File: config.mk
export PLATFORM = asap7
export DESIGN_NAME = text_buffer_ctrl
export DESIGN_NICKNAME = d
export VERILOG_FILES = /design/src/rtl/text_buffer_ctrl.sv
export SDC_FILE = /design/constraint.sdc
export NUM_CORES = 2
export LEC_CHECK = 0
export BUFFER_PORTS_ARGS = -buffer_cell BUFx2_ASAP7_75t_R
export CAP_MARGIN = 20
export CORE_MARGIN = 1.5
export CORE_UTILIZATION = 60
export CORNER = WC
export CTS_CLUSTER_DIAMETER = 40
export DETAILED_ROUTE_END_ITERATION = 16
export PLACE_DENSITY = 0.81
export SETUP_SLACK_MARGIN = 2.0
export SYNTH_ARGS = -nofsm -noshare
export SYNTH_HDL_FRONTEND = slang
export SYNTH_SLANG_ARGS = --single-unit
File: constraint.sdc
# times in ps, capacitances in fF
create_clock -name clk -period 920 [get_ports clk]
set_clock_uncertainty 20 [all_clocks]
set_input_delay 138 -clock clk [delete_from_list [all_inputs] [get_ports clk]]
set_output_delay 138 -clock clk [all_outputs]
set_load 1 [all_outputs]
File: src/rtl/text_buffer_ctrl.sv
// Console text buffer: a 16x16 character RAM with a cursor that accepts a command byte stream.
// Handles printable characters, LF/CR/BS, form-feed clear and scroll-up. It also serves display reads.
module text_buffer_ctrl #(
    parameter logic [7:0] BLANK_CHAR = 8'h20,
    parameter bit         SCROLL_EN  = 1'b1
) (
    input  logic       clk,
    input  logic       rst,
    input  logic       cmd_valid,
    input  logic [7:0] cmd_data,
    output logic       cmd_ready,
    input  logic [7:0] char_xy,
    output logic [7:0] char_code,
    output logic [3:0] cursor_x,
    output logic [3:0] cursor_y,
    output logic       busy
);

    typedef enum logic [1:0] {IDLE, CLEAR, SCROLL} state_t;

    localparam logic [7:0] CODE_BS = 8'h08;
    localparam logic [7:0] CODE_LF = 8'h0A;
    localparam logic [7:0] CODE_FF = 8'h0C;
    localparam logic [7:0] CODE_CR = 8'h0D;

    state_t     state;
    logic [7:0] idx;
    logic [7:0] mem [256];

    logic       accept;
    logic       is_print;
    logic       do_advance;
    logic       mem_we;
    logic [7:0] mem_addr;
    logic [7:0] mem_wdata;
    logic [7:0] scroll_src;

    assign cmd_ready  = (state == IDLE);
    assign busy       = !cmd_ready;
    assign accept     = cmd_valid && cmd_ready;
    assign is_print   = (cmd_data >= 8'h20) && (cmd_data <= 8'h7E);
    assign do_advance = accept && ((is_print && cursor_x == 4'd15) || cmd_data == CODE_LF);
    // Only consumed while idx < 240, so the 8-bit sum never wraps.
    assign scroll_src = mem[idx + 8'd16];

    // Single write port, shared by character writes, backspace blanking, clear and scroll.
    always_comb begin
        // NOTE: every always_comb output gets a default first so no path can infer a latch.
        mem_we    = 1'b0;
        mem_addr  = 8'h00;
        mem_wdata = BLANK_CHAR;
        unique case (state)
            IDLE: begin
                if (accept && is_print) begin
                    mem_we    = 1'b1;
                    mem_addr  = {cursor_y, cursor_x};
                    mem_wdata = cmd_data;
                end else if (accept && cmd_data == CODE_BS && cursor_x != 4'd0) begin
                    mem_we    = 1'b1;
                    mem_addr  = {cursor_y, cursor_x - 4'd1};
                    mem_wdata = BLANK_CHAR;
                end
            end
            CLEAR: begin
                mem_we    = 1'b1;
                mem_addr  = idx;
                mem_wdata = BLANK_CHAR;
            end
            SCROLL: begin
                mem_we    = 1'b1;
                mem_addr  = idx;
                mem_wdata = (idx < 8'd240) ? scroll_src : BLANK_CHAR;
            end
            default: ;
        endcase
    end

    // NOTE: the RAM has no reset; the CLEAR pass that follows every reset initialises it.
    always_ff @(posedge clk) begin
        if (mem_we)
            mem[mem_addr] <= mem_wdata;
    end

    // Read-before-write: a same-cycle write to char_xy is seen on the following read.
    always_ff @(posedge clk or posedge rst) begin
        if (rst)
            char_code <= 8'h00;
        else
            char_code <= mem[char_xy];
    end

    // NOTE: sequential state uses non-blocking assignments only, so every block sees pre-edge values.
    always_ff @(posedge clk or posedge rst) begin
        if (rst) begin
            state    <= CLEAR;
            idx      <= 8'h00;
            cursor_x <= 4'd0;
            cursor_y <= 4'd0;
        end else begin
            unique case (state)
                IDLE: begin
                    if (accept) begin
                        if (is_print) begin
                            cursor_x <= (cursor_x == 4'd15) ? 4'd0 : cursor_x + 4'd1;
                        end else begin
                            unique case (cmd_data)
                                CODE_LF, CODE_CR: cursor_x <= 4'd0;
                                CODE_BS: if (cursor_x != 4'd0) cursor_x <= cursor_x - 4'd1;
                                CODE_FF: begin
                                    state    <= CLEAR;
                                    idx      <= 8'h00;
                                    cursor_x <= 4'd0;
                                    cursor_y <= 4'd0;
                                end
                                default: ;
                            endcase
                        end
                    end
                    if (do_advance) begin
                        if (cursor_y != 4'd15) begin
                            cursor_y <= cursor_y + 4'd1;
                        end else if (SCROLL_EN) begin
                            state <= SCROLL;
                            idx   <= 8'h00;
                        end else begin
                            cursor_y <= 4'd0;
                        end
                    end
                end
                CLEAR, SCROLL: begin
                    idx <= idx + 8'd1;
                    if (idx == 8'hFF)
                        state <= IDLE;
                end
                default: state <= CLEAR;
            endcase
        end
    end

endmodule
File: asap7_excerpts/config.mk
# Some lines of asap7/config.mk
# The design's config.mk overrides what is set with ?=.
export DONT_USE_CELLS          = *x1p*_ASAP7* *xp*_ASAP7*
export DONT_USE_CELLS          += SDF* ICG*
export MIN_ROUTING_LAYER       ?= M2
export MIN_CLK_ROUTING_LAYER   ?= M4
export MAX_ROUTING_LAYER       ?= M7
File: asap7_excerpts/tech.lef
# Some lines of asap7/lef/asap7_tech_1x_201209.lef
LAYER M1
  TYPE ROUTING ;
  DIRECTION VERTICAL ;
  PITCH 0.036 ;
  WIDTH 0.018 ;
END M1
LAYER M2
  TYPE ROUTING ;
  DIRECTION HORIZONTAL ;
  WIDTH 0.018 ;
  PITCH 0.045 0.036 ;
END M2
LAYER M3
  TYPE ROUTING ;
  DIRECTION VERTICAL ;
  PITCH 0.036 ;
  WIDTH 0.018 ;
END M3
LAYER M4
  TYPE ROUTING ;
  DIRECTION HORIZONTAL ;
  PITCH 0.048 ;
  WIDTH 0.024 ;
END M4
LAYER M5
  TYPE ROUTING ;
  DIRECTION VERTICAL ;
  PITCH 0.048 ;
  WIDTH 0.024 ;
END M5
LAYER M6
  TYPE ROUTING ;
  DIRECTION HORIZONTAL ;
  PITCH 0.064 ;
  WIDTH 0.032 ;
END M6
LAYER M7
  TYPE ROUTING ;
  DIRECTION VERTICAL ;
  PITCH 0.064 ;
  WIDTH 0.032 ;
  TYPE ROUTING ;
  DIRECTION VERTICAL ;
END M7
# Some lines of asap7/lef/asap7sc7p5t_28_R_1x_220121a.lef
SITE asap7sc7p5t
  CLASS CORE ;
  SIZE 0.054 BY 0.270 ;
END asap7sc7p5t
File: asap7_excerpts/setRC.tcl
# Some lines of asap7/setRC.tcl
# Resistance in kohm and capacitance in fF, per um of wire. Final timing uses extracted values instead.
set_layer_rc -layer M2 -resistance 4.62311E-02 -capacitance 1.84542E-01
set_layer_rc -layer M3 -resistance 3.63251E-02 -capacitance 1.53955E-01
set_layer_rc -layer M4 -resistance 2.03083E-02 -capacitance 1.89434E-01
set_layer_rc -layer M5 -resistance 1.93005E-02 -capacitance 1.71593E-01
set_layer_rc -layer M6 -resistance 1.18619E-02 -capacitance 1.76146E-01
set_layer_rc -layer M7 -resistance 1.25311E-02 -capacitance 1.47030E-01
set_wire_rc -signal -resistance 3.23151E-02 -capacitance 1.73323E-01
set_wire_rc -clock -resistance 5.13971E-02 -capacitance 1.44549E-01
File: asap7_excerpts/cells.lib
/* Parts of the Liberty data used for synthesis and timing (excerpt, values as in the source).
   Cells: for some kinds of gate, the type with the most instances after synthesis. Some cells of
   the worst setup path after synthesis are included. Some of that path's arcs have their delay
   table, in full. Further tables are examples, with their first few index points only. All files
   have the units and conditions of the first. Everything else is left out. */
/* asap7/lib/NLDM/asap7sc7p5t_AO_RVT_SS_nldm_211120.lib.gz */
library (asap7sc7p5t_AO_RVT_SS_nldm_211120) {
  delay_model : table_lookup;
  capacitive_load_unit (1,ff);
  leakage_power_unit : "1pW";
  time_unit : "1ps";
  voltage_unit : "1V";
  nom_temperature : 100;
  nom_voltage : 0.63;
  operating_conditions (PVT_0P63V_100C) {
    process : 1;
    temperature : 100;
    voltage : 0.63;
  }
  cell (AO21x1_ASAP7_75t_R) {
    area : 0.08748;
    leakage_power () {
      value : 1595.57;
    }
    pin (Y) {
      direction : output;
      function : "(A1 * A2) + (B)";
      max_capacitance : 46.08;
    }
    pin (A1) {
      direction : input;
      capacitance : 0.514506;
    }
    pin (A2) {
      direction : input;
      capacitance : 0.528252;
    }
    pin (B) {
      direction : input;
      capacitance : 0.529141;
    }
  }
}
/* asap7/lib/NLDM/asap7sc7p5t_INVBUF_RVT_SS_nldm_220122.lib.gz */
library (asap7sc7p5t_INVBUF_RVT_SS_nldm_211120) {
  lu_table_template (delay_template_7x7_x1) {
    variable_1 : input_net_transition;
    variable_2 : total_output_net_capacitance;
  }
  cell (BUFx2_ASAP7_75t_R) {
    area : 0.0729;
    pin (Y) {
      direction : output;
      function : "A";
      max_capacitance : 92.16;
      timing () {
        related_pin : "A";
        timing_sense : positive_unate;
        timing_type : combinational;
        cell_rise (delay_template_7x7_x1) {
          index_1 ("5, 10, 20, 40, 80, 160, 320");
          index_2 ("1.44, 2.88, 5.76, 11.52, 23.04, 46.08, 92.16");
          values ( \
            "24.4071, 29.7048, 39.3654, 58.0474, 95.0163, 168.819, 316.285", \
            "26.3042, 31.6256, 41.1868, 59.9505, 96.839, 170.67, 318.201", \
            "29.897, 35.1704, 44.8399, 63.53, 100.531, 174.337, 321.807", \
            "36.702, 41.9959, 51.6744, 70.2806, 107.291, 181.112, 328.579", \
            "46.8935, 52.3365, 62.1418, 80.8792, 117.768, 191.583, 339.081", \
            "60.9308, 66.7068, 76.5867, 95.437, 132.318, 205.994, 353.48", \
            "79.8397, 86.3696, 96.8407, 115.442, 152.355, 226.391, 373.977" \
          );
        }
      }
    }
    pin (A) {
      direction : input;
      capacitance : 0.5065;
    }
  }
}
/* asap7/lib/NLDM/asap7sc7p5t_OA_RVT_SS_nldm_211120.lib.gz */
library (asap7sc7p5t_OA_RVT_SS_nldm_211120) {
  cell (OA21x2_ASAP7_75t_R) {
    area : 0.10206;
    leakage_power () {
      value : 2495.68;
    }
    pin (Y) {
      direction : output;
      function : "(A1 * B) + (A2 * B)";
      max_capacitance : 92.16;
    }
    pin (A1) {
      direction : input;
      capacitance : 0.513005;
    }
    pin (A2) {
      direction : input;
      capacitance : 0.542924;
    }
    pin (B) {
      direction : input;
      capacitance : 0.531608;
    }
  }
}
/* asap7/lib/NLDM/asap7sc7p5t_SEQ_RVT_SS_nldm_220123.lib */
library (asap7sc7p5t_SEQ_RVT_SS_nldm_220123) {
  power_lut_template (passive_power_template_7x1) {
    variable_1 : input_transition_time;
  }
  cell (DFFHQNx1_ASAP7_75t_R) {
    area : 0.2916;
    leakage_power () {
      value : 3148.24;
    }
    pin (QN) {
      direction : output;
      function : "IQN";
      max_capacitance : 46.08;
    }
    pin (CLK) {
      direction : input;
      capacitance : 0.446638;
      internal_power () {
        when : "(!D * !QN)";
        fall_power (passive_power_template_7x1) {
          index_1 ("5, 10, 20");
          values ( \
            "0.451302, 0.449199, 0.445102" \
          );
        }
      }
    }
    pin (D) {
      direction : input;
      capacitance : 0.524726;
    }
    ff (IQN,IQNN) {
      clocked_on : "CLK";
      next_state : "!D";
    }
  }
}
/* asap7/lib/NLDM/asap7sc7p5t_SIMPLE_RVT_SS_nldm_211120.lib.gz */
library (asap7sc7p5t_SIMPLE_RVT_SS_nldm_211120) {
  lu_table_template (delay_template_7x7_x1) {
    variable_1 : input_net_transition;
    variable_2 : total_output_net_capacitance;
  }
  cell (NAND2x1_ASAP7_75t_R) {
    area : 0.08748;
    leakage_power () {
      value : 1019.9;
    }
    pin (Y) {
      direction : output;
      function : "(!A) + (!B)";
      max_capacitance : 46.08;
      timing () {
        related_pin : "A";
        timing_sense : negative_unate;
        timing_type : combinational;
        cell_fall (delay_template_7x7_x1) {
          index_1 ("5, 10, 20, 40, 80, 160, 320");
          index_2 ("0.72, 1.44, 2.88, 5.76, 11.52, 23.04, 46.08");
          values ( \
            "10.402, 13.6025, 19.934, 32.554, 57.7606, 108.158, 208.919", \
            "12.0322, 15.2586, 21.6163, 34.2424, 59.4611, 109.865, 210.637", \
            "14.6827, 18.1063, 24.5065, 37.1576, 62.3612, 112.783, 213.525", \
            "18.3263, 22.4295, 29.7093, 42.6, 67.7948, 118.3, 218.948", \
            "23.3257, 28.7459, 37.6811, 52.6073, 78.271, 128.941, 229.611", \
            "28.8695, 36.6375, 48.7152, 67.6634, 98.083, 150.588, 250.867", \
            "33.6787, 45.0014, 62.3365, 88.6727, 127.749, 188.975, 294.827" \
          );
        }
      }
    }
    pin (A) {
      direction : input;
      capacitance : 0.924899;
    }
    pin (B) {
      direction : input;
      capacitance : 0.924444;
    }
  }
}
* Word-level counts from Yosys, hierarchy flattened
Memories as Yosys holds them, arrays and structs flattened. A register that Yosys moved wholly into a read port is not among the register bits. Index checks and enable logic that the tools add are counted.
Word-level totals: register bits 18, bits in writable memories 2048, bits of input ports 19, output and inout port bits 18, memories 1
Memories:
- mem | depth 256, bits a word 8, rd ports 2, clocked after Yosys merged registers in 1, write ports 1, line 28 | logic [7:0] mem [256];
Cells by class: $add $sub $neg 5, order comparisons 3, equal/unequal tests 11, mux-type cells 33, reduce and logical (&&, ||, !) cells 16
Operators with widths (count):
- $mux W8 | 9
- $pmux W8 S2 | 3
- $eq A8 B4 Y1 const B | 4
- $mux W4 | 8
- $mux W2 | 6
- $add A4 B1 Y4 const B | 2
- $add A8 B1 Y8 const B | 1
- $add A8 B5 Y8 const B | 1
- $eq A8 B8 Y1 const B | 1
- $ge A8 B6 Y1 const B | 1
- $le A8 B7 Y1 const B | 1
- $lt A8 B8 Y1 const B | 1
- $pmux W4 S2 | 1
- $logic_and A1 B1 Y1 | 7
- $eq A4 B4 Y1 const B | 1
- $mux W1 | 4
- $ne A4 B4 Y1 const B | 1
- $pmux W2 S2 | 1
- $reduce_and A4 Y1 | 1
- $reduce_bool A4 Y1 | 1
- $sub A4 B1 Y4 const B | 1
- $ne A3 B2 Y1 const B | 1
- $reduce_bool A3 Y1 | 1
- $reduce_or A3 Y1 | 1
- 9 further kinds | 9

* Longest topological paths before layout
depth in word-level cells 9, mapped depth 16

* Worst setup path before layout
No wires, ideal clock.
kind input -> register, start input port cmd_data[2], end memory mem[193][3], setup time 28.4 ps, arrival 705.5 ps, required time 871.6 ps, setup slack 166.1 ps, stages 12, buffers on the path 3, cell sequence AND4x1 > AOI211x1 > NAND2x1 > OA222x2 > AND2x2 > AND2x2 > BUFx2 > BUFx2 > NAND2x1 > BUFx2 > NAND2x1 > OA21x2
On the way: word-level cells in the longest chain between the ends 8, elaborated cells on any way between the ends 17
Ends and longest elaborated chain:
- from (decl) | line 10 | input logic [7:0] cmd_data,
- parallel branches: the longest is 8 deep, another holds $ge A8 B6 Y1
- to (decl) | line 28
Parallel ways; which one is timed is not known.

* Worst setup path after layout
start register idx[5], end memory mem[161][0]
On the way: word-level cells in the longest chain between the ends 4, elaborated cells on any way between the ends 6
Ends and longest elaborated chain:
- from (decl) | line 27 | logic [7:0] idx;
- from (signal assigned) | line 131 | idx <= idx + 8'd1;
- $add A8 B5 Y8 | line 44 | assign scroll_src = mem[idx + 8'd16];
- $mem_v2 Z256 W8
- $mux W8 | line 72 | mem_wdata = (idx < 8'd240) ? scroll_src : BLANK_CHAR;
- $pmux W8 S2 | line 52 | unique case (state)
Parallel ways exist; a longest one is shown, timed or not.

* Cells and area after synthesis, for the excerpt's cell types
Cells by type:
- AO21x1 | count 2648, total area 231.647 sq um
- NAND2x1 | count 2234, total area 195.430 sq um
- OA21x2 | count 2139, total area 218.306 sq um
- DFFHQNx1 | count 2048, total area 597.197 sq um
- BUFx2 | count 1281, total area 93.385 sq um
- types not in the excerpt (36) | count 5110, total area 470.672 sq um
- total | count 15460, total area 1806.637 sq um

* Worst setup path after synthesis, arc by arc
No wires, ideal clock.
Launch: kind input -> register, arrival at the input port 138.0 ps
Arcs:
- AND4x1 | timing arc D -> Y, edges rise -> rise, slew at the input 0.0 ps, fanout 1, output load 0.76 fF, arc delay 42.6 ps
- AOI211x1 | timing arc A1 -> Y, edges rise -> fall, slew at the input 23.6 ps, fanout 8, output load 4.35 fF, arc delay 57.1 ps
- NAND2x1 | timing arc B -> Y, edges fall -> rise, slew at the input 96.6 ps, fanout 8, output load 5.40 fF, arc delay 75.6 ps
- OA222x2 | timing arc A2 -> Y, edges rise -> rise, slew at the input 97.1 ps, fanout 4, output load 2.72 fF, arc delay 80.7 ps
- AND2x2 | timing arc A -> Y, edges rise -> rise, slew at the input 35.0 ps, fanout 5, output load 2.20 fF, arc delay 39.0 ps
- AND2x2 | timing arc B -> Y, edges rise -> rise, slew at the input 24.0 ps, fanout 1, output load 0.51 fF, arc delay 30.5 ps
- BUFx2 | timing arc A -> Y, edges rise -> rise, slew at the input 12.6 ps, fanout 10, output load 7.99 fF, arc delay 49.4 ps
- BUFx2 | timing arc A -> Y, edges rise -> rise, slew at the input 61.9 ps, fanout 10, output load 7.16 fF, arc delay 61.9 ps
- NAND2x1 | timing arc A -> Y, edges rise -> fall, slew at the input 56.7 ps, fanout 2, output load 1.43 fF, arc delay 25.0 ps
- BUFx2 | timing arc A -> Y, edges fall -> fall, slew at the input 29.9 ps, fanout 10, output load 6.54 fF, arc delay 50.9 ps
- NAND2x1 | timing arc B -> Y, edges fall -> rise, slew at the input 39.4 ps, fanout 1, output load 0.53 fF, arc delay 21.3 ps
- OA21x2 | timing arc B -> Y, edges rise -> rise, slew at the input 27.7 ps, fanout 1, output load 0.52 fF, arc delay 33.5 ps
End of the path: arrival 705.5 ps, required time 871.6 ps, setup slack 166.1 ps

==> impl_metrics.json <==
{
  "fillers": 15600,
  "relSlewSlack": 0.193,
  "post-synth-top-count-cell": "AO21x1",
  "wirelength_m2_um": 15800,
  "cp-startpoint": "idx[5]",
  "vias": 147311,
  "p_int_w": 0.00489,
  "core_area_um2": 2990,
  "slew_viol_final": 0,
  "io-pin-count": 37,
  "final_core_util": 0.626,
  "first_iter_violations": 4331,
  "critPathBufInv": 2,
  "critPathCapture": "mem[161][0]",
  "dpl.hpwl_um": 37100,
  "switching_share": 0.314,
  "drive_above_1_share": 0.386,
  "grt_util_all_layers": 0.187,
  "final_nets": 15014,
  "max_freq_mhz": 1050,
  "m4_length_um": 11300,
  "dp.cells": 15479,
  "hold_viol_final": 0,
  "setup_viol": 191,
  "synth.distinct_cells": 41,
  "crit_chain": "OR2x2 > NAND2x1 > NAND2x1 > BUFx2 > OR4x1 > OR4x1 > AO21x1 > AO21x2 > BUFx6f > OA21x2",
  "combPwrFrac": 0.372,
  "fin_ws_ps": -31.0,
  "finalNonFillerCells": 15707,
  "synthesis.area_um2": 1810,
  "path_depth": 10,
  "drc_errors": 0,
  "die_area_um2": 3350,
  "min_path_type": "in2async",
  "die_y_um": 57.9,
  "synth_top_area_frac": 0.331,
  "grt_pass1_wl_um": 77000,
  "wire_per_inst_um": 3.48,
  "synthTopCellsByArea": "DFFHQNx1 33%, AO21x1 13%, OA21x2 12%, NAND2x1 11%, AND2x2 6.9%",
  "max_stage_delay_ps": 139,
  "htree_levels": 3,
  "wirelength_um": 54700,
  "worstSetupPathType": "reg2reg",
  "required_ps": 1041,
  "r2r-start": "idx[5]",
  "avgSynthCellArea_um2": 0.117,
  "top_layer": "M7",
  "grt.overflow.total": 0,
  "power.density_nw_per_um2": 3830,
  "violations": "setup timing",
  "worst_pin_slew_ps": 258,
  "numPortBuffers": 36,
  "cts_sinks": 2074,
  "yosysSeqAreaShare": 0.336,
  "leakagePower_nw": 26600,
  "ir_drop_mv": 2.79,
  "cts-root-buf": "BUFx16f",
  "critical_path_arrival_ps": 1072,
  "ys_warn_count": 1,
  "reg2reg_slack_ps": -31,
  "floorplan.rows": 202,
  "antenna_left": 0,
  "cts_tree": "done",
  "insertion_delay_ps": 163,
  "period_needed_ps": 951,
  "initial_core_util": 0.604,
  "clkTransAtPathRegs_ps": 26,
  "startpoint_type": "register",
  "yosys-top-cells-count": "2,648 x AO21x1, 2,234 x NAND2x1, 2,139 x OA21x2, 2,048 x DFFHQNx1, 1,420 x AND2x2",
  "switchingPower_w": 0.00225,
  "ys_ff_latch": 2074,
  "crit_family": "simple AND/OR/NAND/NOR gates",
  "syn_inst": 15460,
  "first_global_vias": 122851,
  "pre_cts_ws_ps": 12.5,
  "via_per_inst": 9.38,
  "yosys.area.top_type": "DFFHQNx1",
  "period_share": 1.03,
  "clkPwrFrac": 0.288,
  "first_pass_iters": 8,
  "slowest_stage": "DFFASRHQNx1",
  "n_antenna_cell": 0,
  "synthToLayoutAreaGrowth_pct": 3.61,
  "globalplace.congestion": 0.649,
  "r2r_cells": 10,
  "worst-path-max-fanout": 48,
  "synthArstFlopShare": 0.0125,
  "holdWs_ps": 29.7,
  "seqPwrFrac": 0.340,
  "grt_max_degree": 71,
  "synthFlopType": "DFFHQNx1",
  "worstSetupEndpointType": "register",
  "cts-buffers-inserted": 117,
  "clockBufferDepth": 3,
  "outcome": "finished with violations",
  "maxCapViolCount": 0,
  "grt_setup_unrepaired": "no",
  "die_w_um": 57.9,
  "wl_m3_um": 25300,
  "r2r_end": "mem[161][0]"
}
==> how the worst min path moves through the flow <==
| stage | start | to | slack [ps] | depth (start not counted) |
|---|---|---|---|---|
| after global placement | mem[246][7] | mem[246][7] | 61 | 1 |
| after detailed placement | mem[246][7] | mem[246][7] | 61 | 1 |
| after global routing | rst | cursor_x[1] | 17 | 4 |
| after CTS | rst | cursor_x[1] | 3 | 4 |
| final | rst | cursor_x[1] | 30 | 4 |
| after floorplan | mem[246][7] | mem[246][7] | 58 | 1 |
==> power by group through the flow <==
stage | logic (W) | registers, W | clock network, W
global placement | 0.00256 | 0.00251 | 0
global route | 0.00271 | 0.00244 | 0.00211
finish | 0.00266 | 0.00244 | 0.00207
detailed placement | 0.00258 | 0.00251 | 0
floorplan | 0.00214 | 0.00249 | 0
CTS | 0.00259 | 0.00244 | 0.00205
==> final cells by class <==
type / count / area [µm²] / share of cell area
Multi-Input combinational cell: 10847 / 1040 / 0.556
Sequential cell: 2074 / 607 / 0.324
Timing Repair Buffer: 879 / 87.8 / 0.0469
Clock buffer: 181 / 64.8 / 0.0346
Inverter: 1050 / 46.6 / 0.0249
Tap cell: 608 / 17.7 / 0.00947
Clock inverter: 42 / 5.45 / 0.00291
Tie cell: 26 / 1.14 / 0.000608
==> sequential cells by signal, summed over array words and instances (netlist names) <==
| name | cells |
|---|---|
| mem | 2048 |
| char_code | 8 |
| idx | 8 |
| cursor_x | 4 |
| cursor_y | 4 |
| state | 2 |
==> layout by cell type, fill, tap and decap left out, types with 26 or more instances in the layout <==
cell type	instances
AND3x1	80
BUFx24	134
BUFx3	140
OR4x1	57
NOR2x1	246
NAND2x1	2234
BUFx6f	248
AOI21x1	77
AO22x1	170
OR3x1	314
OAI21x1	89
AND2x2	1419
AO221x1	88
INVx1	1039
BUFx2	431
OAI22x1	31
OA21x2	2139
DFFASRHQNx1	26
BUFx5	72
OR2x2	47
AO21x1	2646
TIEHIx1	26
DFFHQNx1	2048
OA211x2	1035
==> worst min-delay path: cells and delay by family <==
family / cells / cell delay, ps
buffers and inverters: 4 / 116
==> logic make-up (layout without fill, tap and decap cells) <==
logic type	Yosys count	count (layout)	synth area share
compound gates	6400	6400	0.360
xor+xnor	5	5	0.000444
buf+inv	2538	2152	0.0877
flops	2074	2074	0.336
other cells	1	26	0.0000242
simple gates	4442	4442	0.216
==> metal layers <==
| metal | global-route usage | vias up |
|---|---|---|
| M1 | - | 51660 |
| M2 | 0.418 | 78986 |
| M3 | 0.369 | 15099 |
| M4 | 0.0821 | 1451 |
| M5 | 0.0428 | 109 |
| M6 | 0.00269 | 6 |
| M7 | 0.000575 | - |
==> metrics by stage <==
step	setup TNS, ps	cell area, µm²	power, W
floorplan	0	1810	0.00463
global route	0	1870	0.00726
detailed placement	0	1800	0.00509
CTS	0	1870	0.00707
finish	-1754	1870	0.00717
global placement	0	1800	0.00507
==> what timing repair did <==
item,in CTS,in global routing
gates cloned,0,0
hold endpoints to repair,8,0
setup buffers,1,2
resized for setup,0,9
setup endpoints to repair,62,95
hold buffers,2,0
No activity file was read; power rests on OpenSTA's default activity.
